### config.mk
export PLATFORM = ihp-sg13g2
export DESIGN_NAME = data_memory_ctrl_flat
export DESIGN_NICKNAME = d
export VERILOG_FILES = /design/src/rtl/data_memory_ctrl_if.sv /design/src/rtl/data_memory_ctrl.sv /design/src/flat_wrapper.sv
export SDC_FILE = /design/constraint.sdc
export NUM_CORES = 2
export LEC_CHECK = 0
export BUFFER_PORTS_ARGS = -buffer_cell sg13g2_buf_2
export CORE_ASPECT_RATIO = 0.8
export CORE_MARGIN = 35
export CORE_UTILIZATION = 45
export DETAILED_ROUTE_END_ITERATION = 8
export PLACE_DENSITY = 0.67
export SYNTH_ARGS = -nofsm -noshare
export SYNTH_HDL_FRONTEND = slang
export SYNTH_SLANG_ARGS = --single-unit
export TNS_END_PERCENT = 50
### constraint.sdc
create_clock -name clk -period 2.2 [get_ports clk]
set_input_delay 0.22 -clock clk [delete_from_list [all_inputs] [get_ports clk]]
set_output_delay 0.22 -clock clk [all_outputs]
set_load 0.005 [all_outputs]
### src/rtl/data_memory_ctrl_if.sv
// Request/response bundle between the MEM-stage pipeline logic and data_memory_ctrl.
// The master issues load/store requests; the slave (the memory) returns the registered response.
interface data_memory_ctrl_if #(
  parameter int DATA_W = 32,
  parameter int ADDR_W = 32
);
  logic              mem_read;
  logic              mem_write;
  logic [1:0]        size;
  logic              load_unsigned;
  logic [ADDR_W-1:0] address;
  logic [DATA_W-1:0] write_data;
  logic [DATA_W-1:0] read_data;
  logic              valid;
  logic              misaligned;
  logic              out_of_range;
  logic              ready;

  modport master (
    output mem_read, mem_write, size, load_unsigned, address, write_data,
    input  read_data, valid, misaligned, out_of_range, ready
  );

  modport slave (
    input  mem_read, mem_write, size, load_unsigned, address, write_data,
    output read_data, valid, misaligned, out_of_range, ready
  );
endinterface

### src/rtl/data_memory_ctrl.sv
// Byte-addressable data memory for the MEM stage: byte/half/word loads and stores,
// registered response with error flags, and a post-reset clear sweep over every word.
module data_memory_ctrl #(
  parameter int DATA_W = 32,
  parameter int DEPTH  = 64,
  parameter int ADDR_W = 32
) (
  input  logic             clk,
  input  logic             rst,
  data_memory_ctrl_if.slave bus
);
  localparam int IDX_W = $clog2(DEPTH);
  // One extra bit so the range limit never truncates for small ADDR_W.
  localparam logic [ADDR_W:0] LIMIT = (ADDR_W+1)'(DEPTH * 4);

  typedef enum logic {ST_INIT, ST_READY} state_t;

  state_t             state_reg, state_next;
  logic [IDX_W-1:0]   cnt_reg, cnt_next;
  logic [DATA_W-1:0]  read_data_reg, read_data_next;
  logic               valid_reg, valid_next;
  logic               misaligned_reg, misaligned_next;
  logic               oor_reg, oor_next;

  logic [IDX_W-1:0]   word_idx;
  logic [1:0]         lane;
  logic               req_misaligned;
  logic               req_oor;
  logic               req_any;
  logic               do_store;
  logic               do_load;
  logic [3:0]         mem_we;
  logic [IDX_W-1:0]   mem_idx;
  logic [3:0][7:0]    mem_wdata;
  logic [DATA_W-1:0]  rd_word;
  logic [7:0]         rd_byte;
  logic [15:0]        rd_half;
  logic [DATA_W-1:0]  load_data;

  assign word_idx = bus.address[IDX_W+1:2];
  assign lane     = bus.address[1:0];

  assign req_misaligned = (bus.size == 2'b11)
                        | ((bus.size == 2'b01) & bus.address[0])
                        | ((bus.size == 2'b10) & (|bus.address[1:0]));
  assign req_oor  = ({1'b0, bus.address} >= LIMIT);

  assign req_any  = (state_reg == ST_READY) & (bus.mem_read | bus.mem_write);
  assign do_store = req_any & bus.mem_write & ~req_misaligned & ~req_oor;
  assign do_load  = req_any & ~bus.mem_write & ~req_misaligned & ~req_oor;

  // Write port: clear sweep during INIT, lane-enabled store in READY.
  always_comb begin
    mem_we    = 4'b0000;
    mem_idx   = word_idx;
    mem_wdata = bus.write_data;
    if (state_reg == ST_INIT) begin
      mem_we    = 4'b1111;
      mem_idx   = cnt_reg;
      mem_wdata = '0;
    end else if (do_store) begin
      case (bus.size)
        2'b00: begin
          mem_we    = 4'b0001 << lane;
          mem_wdata = {4{bus.write_data[7:0]}};
        end
        2'b01: begin
          mem_we    = bus.address[1] ? 4'b1100 : 4'b0011;
          mem_wdata = {2{bus.write_data[15:0]}};
        end
        default: begin
          mem_we    = 4'b1111;
          mem_wdata = bus.write_data;
        end
      endcase
    end
    // A store landing on the same edge as reset assertion must be dropped.
    if (!rst) begin
      mem_we = 4'b0000;
    end
  end

  generate
    for (genvar gi = 0; gi < 4; gi++) begin : g_lane
      logic [7:0] lane_mem [DEPTH];

      always_ff @(posedge clk) begin
        if (mem_we[gi]) begin
          lane_mem[mem_idx] <= mem_wdata[gi];
        end
      end

      assign rd_word[gi*8 +: 8] = lane_mem[word_idx];
    end
  endgenerate

  assign rd_byte = rd_word[{lane, 3'b000} +: 8];
  assign rd_half = bus.address[1] ? rd_word[31:16] : rd_word[15:0];

  always_comb begin
    load_data = rd_word;
    case (bus.size)
      2'b00:   load_data = {{(DATA_W-8){~bus.load_unsigned & rd_byte[7]}}, rd_byte};
      2'b01:   load_data = {{(DATA_W-16){~bus.load_unsigned & rd_half[15]}}, rd_half};
      default: load_data = rd_word;
    endcase
  end

  always_comb begin
    state_next      = state_reg;
    cnt_next        = cnt_reg;
    valid_next      = req_any;
    misaligned_next = req_any & req_misaligned;
    oor_next        = req_any & req_oor;
    read_data_next  = read_data_reg;
    if (do_load) begin
      read_data_next = load_data;
    end else if (req_any) begin
      read_data_next = '0;
    end
    if (state_reg == ST_INIT) begin
      cnt_next = cnt_reg + 1'b1;
      if (cnt_reg == IDX_W'(DEPTH - 1)) begin
        state_next = ST_READY;
        cnt_next   = '0;
      end
    end
  end

  always_ff @(posedge clk or negedge rst) begin
    if (!rst) begin
      state_reg      <= ST_INIT;
      cnt_reg        <= '0;
      read_data_reg  <= '0;
      valid_reg      <= 1'b0;
      misaligned_reg <= 1'b0;
      oor_reg        <= 1'b0;
    end else begin
      state_reg      <= state_next;
      cnt_reg        <= cnt_next;
      read_data_reg  <= read_data_next;
      valid_reg      <= valid_next;
      misaligned_reg <= misaligned_next;
      oor_reg        <= oor_next;
    end
  end

  assign bus.read_data    = read_data_reg;
  assign bus.valid        = valid_reg;
  assign bus.misaligned   = misaligned_reg;
  assign bus.out_of_range = oor_reg;
  assign bus.ready        = (state_reg == ST_READY);
endmodule

### src/flat_wrapper.sv
// flat-port wrapper written by rule: the top's interface ports become plain ports
module data_memory_ctrl_flat 
#(
  parameter int DATA_W = 32,
  parameter int DEPTH  = 64,
  parameter int ADDR_W = 32
)
  (clk, rst, bus_mem_read, bus_mem_write, bus_size, bus_load_unsigned, bus_address, bus_write_data, bus_read_data, bus_valid, bus_misaligned, bus_out_of_range, bus_ready);
  data_memory_ctrl_if #(.DATA_W(DATA_W), .ADDR_W(ADDR_W)) bus_i ();
  input  logic clk;
  input  logic rst;
  input wire logic [$bits(bus_i.mem_read)-1:0] bus_mem_read;
  input wire logic [$bits(bus_i.mem_write)-1:0] bus_mem_write;
  input wire logic [$bits(bus_i.size)-1:0] bus_size;
  input wire logic [$bits(bus_i.load_unsigned)-1:0] bus_load_unsigned;
  input wire logic [$bits(bus_i.address)-1:0] bus_address;
  input wire logic [$bits(bus_i.write_data)-1:0] bus_write_data;
  output wire logic [$bits(bus_i.read_data)-1:0] bus_read_data;
  output wire logic [$bits(bus_i.valid)-1:0] bus_valid;
  output wire logic [$bits(bus_i.misaligned)-1:0] bus_misaligned;
  output wire logic [$bits(bus_i.out_of_range)-1:0] bus_out_of_range;
  output wire logic [$bits(bus_i.ready)-1:0] bus_ready;
  assign bus_i.mem_read = bus_mem_read;
  assign bus_i.mem_write = bus_mem_write;
  assign bus_i.size = bus_size;
  assign bus_i.load_unsigned = bus_load_unsigned;
  assign bus_i.address = bus_address;
  assign bus_i.write_data = bus_write_data;
  assign bus_read_data = bus_i.read_data;
  assign bus_valid = bus_i.valid;
  assign bus_misaligned = bus_i.misaligned;
  assign bus_out_of_range = bus_i.out_of_range;
  assign bus_ready = bus_i.ready;
  data_memory_ctrl #(.DATA_W(DATA_W), .DEPTH(DEPTH), .ADDR_W(ADDR_W)) u_core (.clk(clk), .rst(rst), .bus(bus_i));
endmodule
; ---- Word level (Yosys, flattened, before mapping)
; Memory sizes are Yosys's and may differ from the RTL's.
; Cells that the tools add are included.
[classes]
shifts = 2
n_addsub = 1
n_eq_ne = 4
magnitude_cmp = 1
n_bitwise = 20
reduce_logical = 3
mux = 24
[op_table]
columns = op, count
row1 = 32-bit two-way mux, 4
row2 = 32-bit one-hot mux with 2 select lines, 2
row3 = "32-bit by 9-bit greater-or-equal comparator with 1-bit output, second input constant", 1
row4 = 32-bit by 6-bit variable part select with 8-bit output, 1
row5 = 16-bit two-way mux, 1
row6 = 4-bit two-way mux, 4
row7 = 1-bit bitwise AND, 13
row8 = 6-bit two-way mux, 2
row9 = 1-bit two-way mux, 10
row10 = 4-bit one-hot mux with 2 select lines, 1
row11 = "6-bit by 1-bit adder with 6-bit output, second input constant", 1
row12 = "6-bit equality test, second input constant", 1
row13 = "2-bit equality test, second input constant", 2
row14 = 1-bit inverter, 4
row15 = "1-bit by 2-bit left shift with 4-bit output, first input constant", 1
row16 = 1-bit bitwise OR, 3
row17 = "2-bit by 1-bit equality test with 1-bit output, second input constant", 1
row18 = 2-bit logical NOT, 1
row19 = 2-bit nonzero test, 1
row20 = 2-bit OR reduction, 1
[totals]
elab_cells = 65
mem_count = 4
mem_bits_rw = 2048
output_inout_bits = 36
reg_bits = 42
input_bits = 71
[mem_list]
columns = memory, depth, word_bits, rd, rd_ports_with_merged_regs, write_ports, line_no
row1 = u_core.g_lane[0].lane_mem, 64, 8, 1, 0, 1, data_memory_ctrl.sv:85  ; logic [7:0] lane_mem [DEPTH];
row2 = u_core.g_lane[1].lane_mem, 64, 8, 1, 0, 1, data_memory_ctrl.sv:85
row3 = u_core.g_lane[2].lane_mem, 64, 8, 1, 0, 1, data_memory_ctrl.sv:85
row4 = u_core.g_lane[3].lane_mem, 64, 8, 1, 0, 1, data_memory_ctrl.sv:85

; ---- Longest topological paths before layout
[depth]
word_depth = 12
mapped_depth = 15
mapped_depth_nobuf = 8

; ---- Worst setup path before layout
; OpenSTA, ideal clock, no wires.
[synth_path]
path_kind = input to register
start = input bus_address[13]
end = memory u_core.g_lane[2].lane_mem[0][6]
n_path_buf = 7
arrival_time_ps = 1683
setup_ps = 122
path_stages = 14
path_slack_ps = 396
required_time_ps = 2078
path_cell_list = nor4_2 -> nand4_1 -> buf_4 -> nor4_2 -> buf_8 -> and2_2 -> buf_8 -> buf_16 -> mux2_1 -> and2_2 -> buf_8 -> buf_16 -> buf_16 -> mux2_1
[synth_via]
elab_chain_cells = 8
word_cells_on_any_way = 10
classes_between = 1 x order compare / 7 x mux / 2 x bitwise
[synth_rtl]
columns = item, line_no
row1 = "start, declared", flat_wrapper.sv:16  ; input wire logic [$bits(bus_i.address)-1:0] bus_address;
row2 = 32-bit by 9-bit greater-or-equal comparator with 1-bit output (*), data_memory_ctrl.sv:46  ; assign req_oor = ({1'b0, bus.address} >= LIMIT);
row3 = 1-bit inverter (*), data_memory_ctrl.sv:49  ; assign do_store = req_any & bus.mem_write & ~req_misaligned & ~req_oor;
row4 = 1-bit bitwise AND (*), data_memory_ctrl.sv:49
row5 = 4-bit two-way mux, data_memory_ctrl.sv:61  ; end else if (do_store) begin
row6 = 4-bit two-way mux, data_memory_ctrl.sv:57  ; if (state_reg == ST_INIT) begin
row7 = 4-bit two-way mux, data_memory_ctrl.sv:78  ; if (!rst) begin
row8 = 1-bit two-way mux, data_memory_ctrl.sv:88  ; if (mem_we[gi]) begin
row9 = 1-bit two-way mux (not written as such), data_memory_ctrl.sv:89  ; lane_mem[mem_idx] <= mem_wdata[gi];
row10 = "end, declared", data_memory_ctrl.sv:85
; Every way passes the cells marked *; elsewhere a longest branch is shown, timed or not.

; ---- Worst setup path after layout
[layout_path]
start = input bus_size[1]
end = memory u_core.g_lane[3].lane_mem[21][7]
[layout_via]
elab_chain_cells = 12
word_cells_on_any_way = 20
classes_between = 3 x eq/ne / 9 x mux / 7 x bitwise / 1 x reduce/logical
[layout_rtl]
columns = item, line_no
row1 = "start, declared", flat_wrapper.sv:14  ; input wire logic [$bits(bus_i.size)-1:0] bus_size;
row2 = 2-bit by 1-bit equality test with 1-bit output, "data_memory_ctrl.sv:44, data_memory_ctrl.sv:62"
row3 = 1-bit bitwise AND, data_memory_ctrl.sv:44  ; | ((bus.size == 2'b01) & bus.address[0])
row4 = 1-bit bitwise OR, data_memory_ctrl.sv:44
row5 = 1-bit bitwise OR, data_memory_ctrl.sv:45  ; | ((bus.size == 2'b10) & (|bus.address[1:0]));
row6 = 1-bit inverter, data_memory_ctrl.sv:49
row7 = 1-bit bitwise AND (2 in series), data_memory_ctrl.sv:49
row8 = 4-bit two-way mux, data_memory_ctrl.sv:61
row9 = 4-bit two-way mux, data_memory_ctrl.sv:57
row10 = 4-bit two-way mux, data_memory_ctrl.sv:78
row11 = 1-bit two-way mux, data_memory_ctrl.sv:88
row12 = 1-bit two-way mux (not written as such), data_memory_ctrl.sv:89
row13 = "end, declared", data_memory_ctrl.sv:85
; Parallel ways exist; a longest one is shown, timed or not.

==> run_summary.xml <==
<?xml version="1.0" encoding="UTF-8"?>
<metrics>
  <group name="critical_path">
    <metric name="worstSetupPathType" unit="">input port to register</metric>
    <metric name="rr_startpoint" unit="">u_core.bus.ready$_DFF_PN0_</metric>
    <metric name="worstRegToRegCells" unit="">10</metric>
    <metric name="r2r-end" unit="">u_core.g_lane[2].lane_mem[19][7]$_DFFE_PP_</metric>
    <metric name="critPathCaptureType" unit="">register</metric>
    <metric name="data_required_critical_path" unit="ns">2.52</metric>
    <metric name="cp_data_arrival_time" unit="ns">2.48</metric>
    <metric name="slack_of_the_worst_reg_to_reg_path" unit="ns">0.08</metric>
    <metric name="startpoint_class_of_the_critical_path" unit="">input port</metric>
    <metric name="path_max_fanout" unit="">8</metric>
  </group>
  <group name="min_path">
    <metric name="worst_hold_path.endpoint" unit="">u_core.bus.out_of_range$_DFF_PN0_</metric>
    <metric name="worstHoldStart" unit="">bus_mem_write</metric>
    <metric name="min_delay_path_depth" unit="">4</metric>
    <metric name="min-delay-path-class" unit="">input port to register</metric>
  </group>
  <group name="timing">
    <metric name="finalCritPeriodShare" unit="%">98.1</metric>
    <metric name="report.final.setup_viol" unit="">0</metric>
    <metric name="finalMaxSlewViolations" unit="">0</metric>
    <metric name="fmaxAchievable" unit="GHz">0.463</metric>
    <metric name="setup_repair_after_global_routing_missed_its_margin" unit="">no</metric>
    <metric name="finalCriticalPeriod" unit="ns">2.16</metric>
    <metric name="fin_skew" unit="ns">0.0167</metric>
    <metric name="finalHoldViolations" unit="">0</metric>
    <metric name="worstMarginPinSlew" unit="ns">0.564</metric>
    <metric name="drv_fanout" unit="">0</metric>
    <metric name="finalWorstSetupSlack" unit="ns">0.0424</metric>
    <metric name="timing.max_slew.rel_slack" unit="%">77.5</metric>
  </group>
  <group name="detailed_routing">
    <metric name="final_antenna_net_count" unit="">0</metric>
    <metric name="route.detailed.wl_per_inst" unit="microns">43.8</metric>
    <metric name="dr.pass1.iters" unit="">5</metric>
    <metric name="wl" unit="microns">428000</metric>
    <metric name="vias" unit="">61700</metric>
    <metric name="detailedRoute.firstIterationViolations" unit="">3504</metric>
    <metric name="post_drt_via_cell_ratio" unit="">6.32</metric>
    <metric name="drc_errors" unit="">0</metric>
  </group>
  <group name="cts">
    <metric name="cts-root-to-sink-buffers" unit="">4</metric>
    <metric name="clkSinkCount" unit="">2090</metric>
    <metric name="cts_setup_buffers" unit="">0</metric>
    <metric name="htree_num_levels" unit="">6</metric>
    <metric name="clock-root-buffer" unit="">sg13g2_buf_16</metric>
    <metric name="tritoncts_clock_tree" unit="">done</metric>
    <metric name="cts_buffers" unit="">335</metric>
    <metric name="cts.reportedPaths.clkPinSlew" unit="ns">0.02</metric>
    <metric name="clk_latency" unit="ns">0.44</metric>
  </group>
  <group name="logic_synthesis">
    <metric name="synth_warnings" unit="">1</metric>
    <metric name="synth-seq-area-share" unit="%">54.5</metric>
    <metric name="syn-cell-area" unit="sq mm">0.188</metric>
    <metric name="synth_ff_type" unit="">sg13g2_dfrbpq_1</metric>
    <metric name="yosys.cell_types.count" unit="">41</metric>
    <metric name="syn_inst" unit="">6671</metric>
    <metric name="flip_flop_and_latch_count_after_synthesis" unit="">2090</metric>
    <metric name="avgSynthCellArea" unit="sq um">28.2</metric>
  </group>
  <group name="floorplan">
    <metric name="start_util" unit="%">45.3</metric>
    <metric name="die_area" unit="sq mm">0.514</metric>
    <metric name="top_level_ports" unit="">107</metric>
    <metric name="placeableCoreArea" unit="sq mm">0.415</metric>
    <metric name="die_w" unit="microns">793</metric>
    <metric name="placement_rows" unit="">152</metric>
    <metric name="die_h" unit="microns">648</metric>
    <metric name="tap_cells" unit="">0</metric>
  </group>
  <group name="finish">
    <metric name="area_delta_synth_final" unit="%">19.9</metric>
    <metric name="commonest_cells_after_routing_fill_and_taps_aside" unit="">2154 x sg13g2_mux2_1, 2090 x sg13g2_dfrbpq_1, 2048 x sg13g2_tiehi</metric>
    <metric name="instances_no_fill" unit="">9770</metric>
    <metric name="final_nets" unit="">9798</metric>
    <metric name="final_common_cell" unit="">sg13g2_mux2_1</metric>
    <metric name="drive_gt1_share" unit="%">15.8</metric>
    <metric name="post-route-util" unit="%">54.3</metric>
    <metric name="largest_register_ffs" unit="">2048</metric>
    <metric name="filler_cell_count" unit="">20400</metric>
  </group>
  <group name="global_routing">
    <metric name="gr-total-overflow" unit="">0</metric>
    <metric name="grt_pass1_wl" unit="microns">598000</metric>
    <metric name="antenna_violations_before_repair" unit="">5</metric>
    <metric name="grt.busiest_layer" unit="">Metal2</metric>
    <metric name="grt_max_degree" unit="">9</metric>
    <metric name="gr-usage-metal2" unit="%">23.1</metric>
    <metric name="grt_util_metal3" unit="%">17.8</metric>
    <metric name="grt_pass1_vias" unit="">66400</metric>
    <metric name="global_route_track_usage_on_metal4" unit="%">0.405</metric>
    <metric name="grt_util_all_layers" unit="%">10.3</metric>
  </group>
  <group name="placement">
    <metric name="gp_routability_congestion" unit="">0.520</metric>
    <metric name="buffer_ports.inserted" unit="">106</metric>
    <metric name="detailed_place_hpwl" unit="microns">329000</metric>
    <metric name="placed_insts" unit="">9386</metric>
    <metric name="dpl_worst_slack" unit="ns">-0.474</metric>
  </group>
  <group name="pwr">
    <metric name="power.switching_fraction" unit="%">15.0</metric>
    <metric name="p_seq_share" unit="%">56.1</metric>
    <metric name="cellPowerDensity" unit="mW/mm^2">407</metric>
    <metric name="clock_power_share" unit="%">40.6</metric>
    <metric name="internal-power" unit="uW">78000</metric>
    <metric name="worst_ir_drop_vdd" unit="mV">15.9</metric>
    <metric name="cellLeakagePower" unit="uW">13.7</metric>
    <metric name="switchingPower" unit="uW">13800</metric>
    <metric name="pwr-share-comb" unit="%">3.3</metric>
  </group>
  <group name="run_status">
    <metric name="outcome" unit="">complete, no violations</metric>
  </group>
  <group name="job">
    <metric name="drv.max_cap_violation_count" unit="">0</metric>
  </group>
</metrics>
-- power by group through the flow --
stage	clock network (uW)	registers (uW)	logic [uW]
floorplan	0	51900	2220
global placement	0	51900	2960
detailed placement	0	51900	2970
CTS	37200	51500	2970
global route	38600	51500	3220
finish	37200	51500	3070
-- kinds of logic (layout without fill, tap and decap cells) --
| family | Yosys count | count (layout) | synth area share (%) |
|---|---|---|---|
| flops | 2090 | 2090 | 54.5 |
| mux | 2700 | 2700 | 31.9 |
| simple gates | 768 | 768 | 3.59 |
| xor+xnor | 6 | 6 | 0.0463 |
| buf+inv | 853 | 1903 | 8.62 |
| compound gates | 253 | 253 | 1.43 |
| other cells | 1 | 2050 | 0.00386 |
-- Yosys cell counts (17+ instances only) --
master,n,area share (%)
sg13g2_a22oi_1,84,0.48
sg13g2_a221oi_1,28,0.22
sg13g2_buf_4,341,2.6
sg13g2_nand2b_1,65,0.31
sg13g2_nand3_1,172,0.83
sg13g2_nor2b_1,25,0.12
sg13g2_nor2_1,84,0.32
sg13g2_inv_1,17,0.049
sg13g2_buf_16,99,2.4
sg13g2_nor3_1,29,0.14
sg13g2_buf_2,65,0.31
sg13g2_and2_1,52,0.25
sg13g2_o21ai_1,65,0.31
sg13g2_buf_1,101,0.39
sg13g2_a21oi_1,54,0.26
sg13g2_buf_8,225,2.8
sg13g2_nand2_2,24,0.14
sg13g2_nor2_2,17,0.098
sg13g2_mux4_1,546,11
sg13g2_dfrbpq_1,2090,54
sg13g2_nand2_1,221,0.85
sg13g2_mux2_1,2154,21
-- worst max-delay path: stages --
cell and delay (ns):
sg13g2_dlygate4sd3_1 0.36, sg13g2_buf_2 0.15, sg13g2_a21oi_1 0.13, sg13g2_o21ai_1 0.15, sg13g2_nor4_2 0.16, sg13g2_and2_2 0.21, sg13g2_buf_8 0.11, sg13g2_buf_1 0.12
sg13g2_nor2_1 0.06, sg13g2_a21oi_1 0.09, sg13g2_and2_2 0.17, sg13g2_buf_4 0.14, sg13g2_buf_8 0.08, sg13g2_buf_1 0.16, sg13g2_mux2_1 0.15
-- worst max-delay path by stage --
stage | start | end | slack, ns | depth (start not counted)
after floorplan | bus_address[13] | u_core.g_lane[2].lane_mem[0][6]$_DFFE_PP_ | 0.40 | 14
after global placement | bus_address[2] | u_core.bus.read_data[30]$_DFFE_PN0P_ | -0.57 | 13
after detailed placement | bus_address[2] | u_core.bus.read_data[8]$_DFFE_PN0P_ | -0.47 | 12
after CTS | bus_address[2] | u_core.bus.read_data[8]$_DFFE_PN0P_ | 0.07 | 12
after global routing | u_core.bus.ready$_DFF_PN0_ | u_core.g_lane[0].lane_mem[18][5]$_DFFE_PP_ | 0.02 | 10
final | bus_size[1] | u_core.g_lane[3].lane_mem[21][7]$_DFFE_PP_ | 0.04 | 15
-- routing by layer --
metal / routed length [microns] / vias to the layer above
Metal5: 3610 / -
Metal4: 13600 / 91
Metal1: - / 30700
Metal3: 200000 / 1396
Metal2: 210000 / 29500
-- what timing repair did --
item	CTS	global route
gates resized for setup	0	5
hold buffers	4	0
endpoints found under the hold margin	3	0
setup endpoints to repair	0	125
-- area by class of cell --
| class | instances | area (sq um) | share of cell area, % |
|---|---|---|---|
| clock buffers | 378 | 17100 | 7.61 |
| multi-input cells | 3727 | 69400 | 30.8 |
| diodes | 2 | 10.9 | 0.00483 |
| tie cells | 2048 | 14900 | 6.60 |
| flip-flops and latches | 2090 | 102000 | 45.4 |
| repair buffers | 1503 | 21400 | 9.49 |
| inverters | 22 | 129 | 0.0572 |
-- per-stage QoR --
step,power (uW),area [sq um],hold WS [ns],TNS [ns]
after global routing,93300,225000,0.0339,0
after global placement,54900,208000,0.281,-42.41
after floorplan,54100,203000,0.262,0
after detailed placement,54900,208000,0.286,-58.64
final,91800,225000,0.181,0
after CTS,91600,225000,0.0286,0
Note: power is estimated with default switching activity, not from simulation.
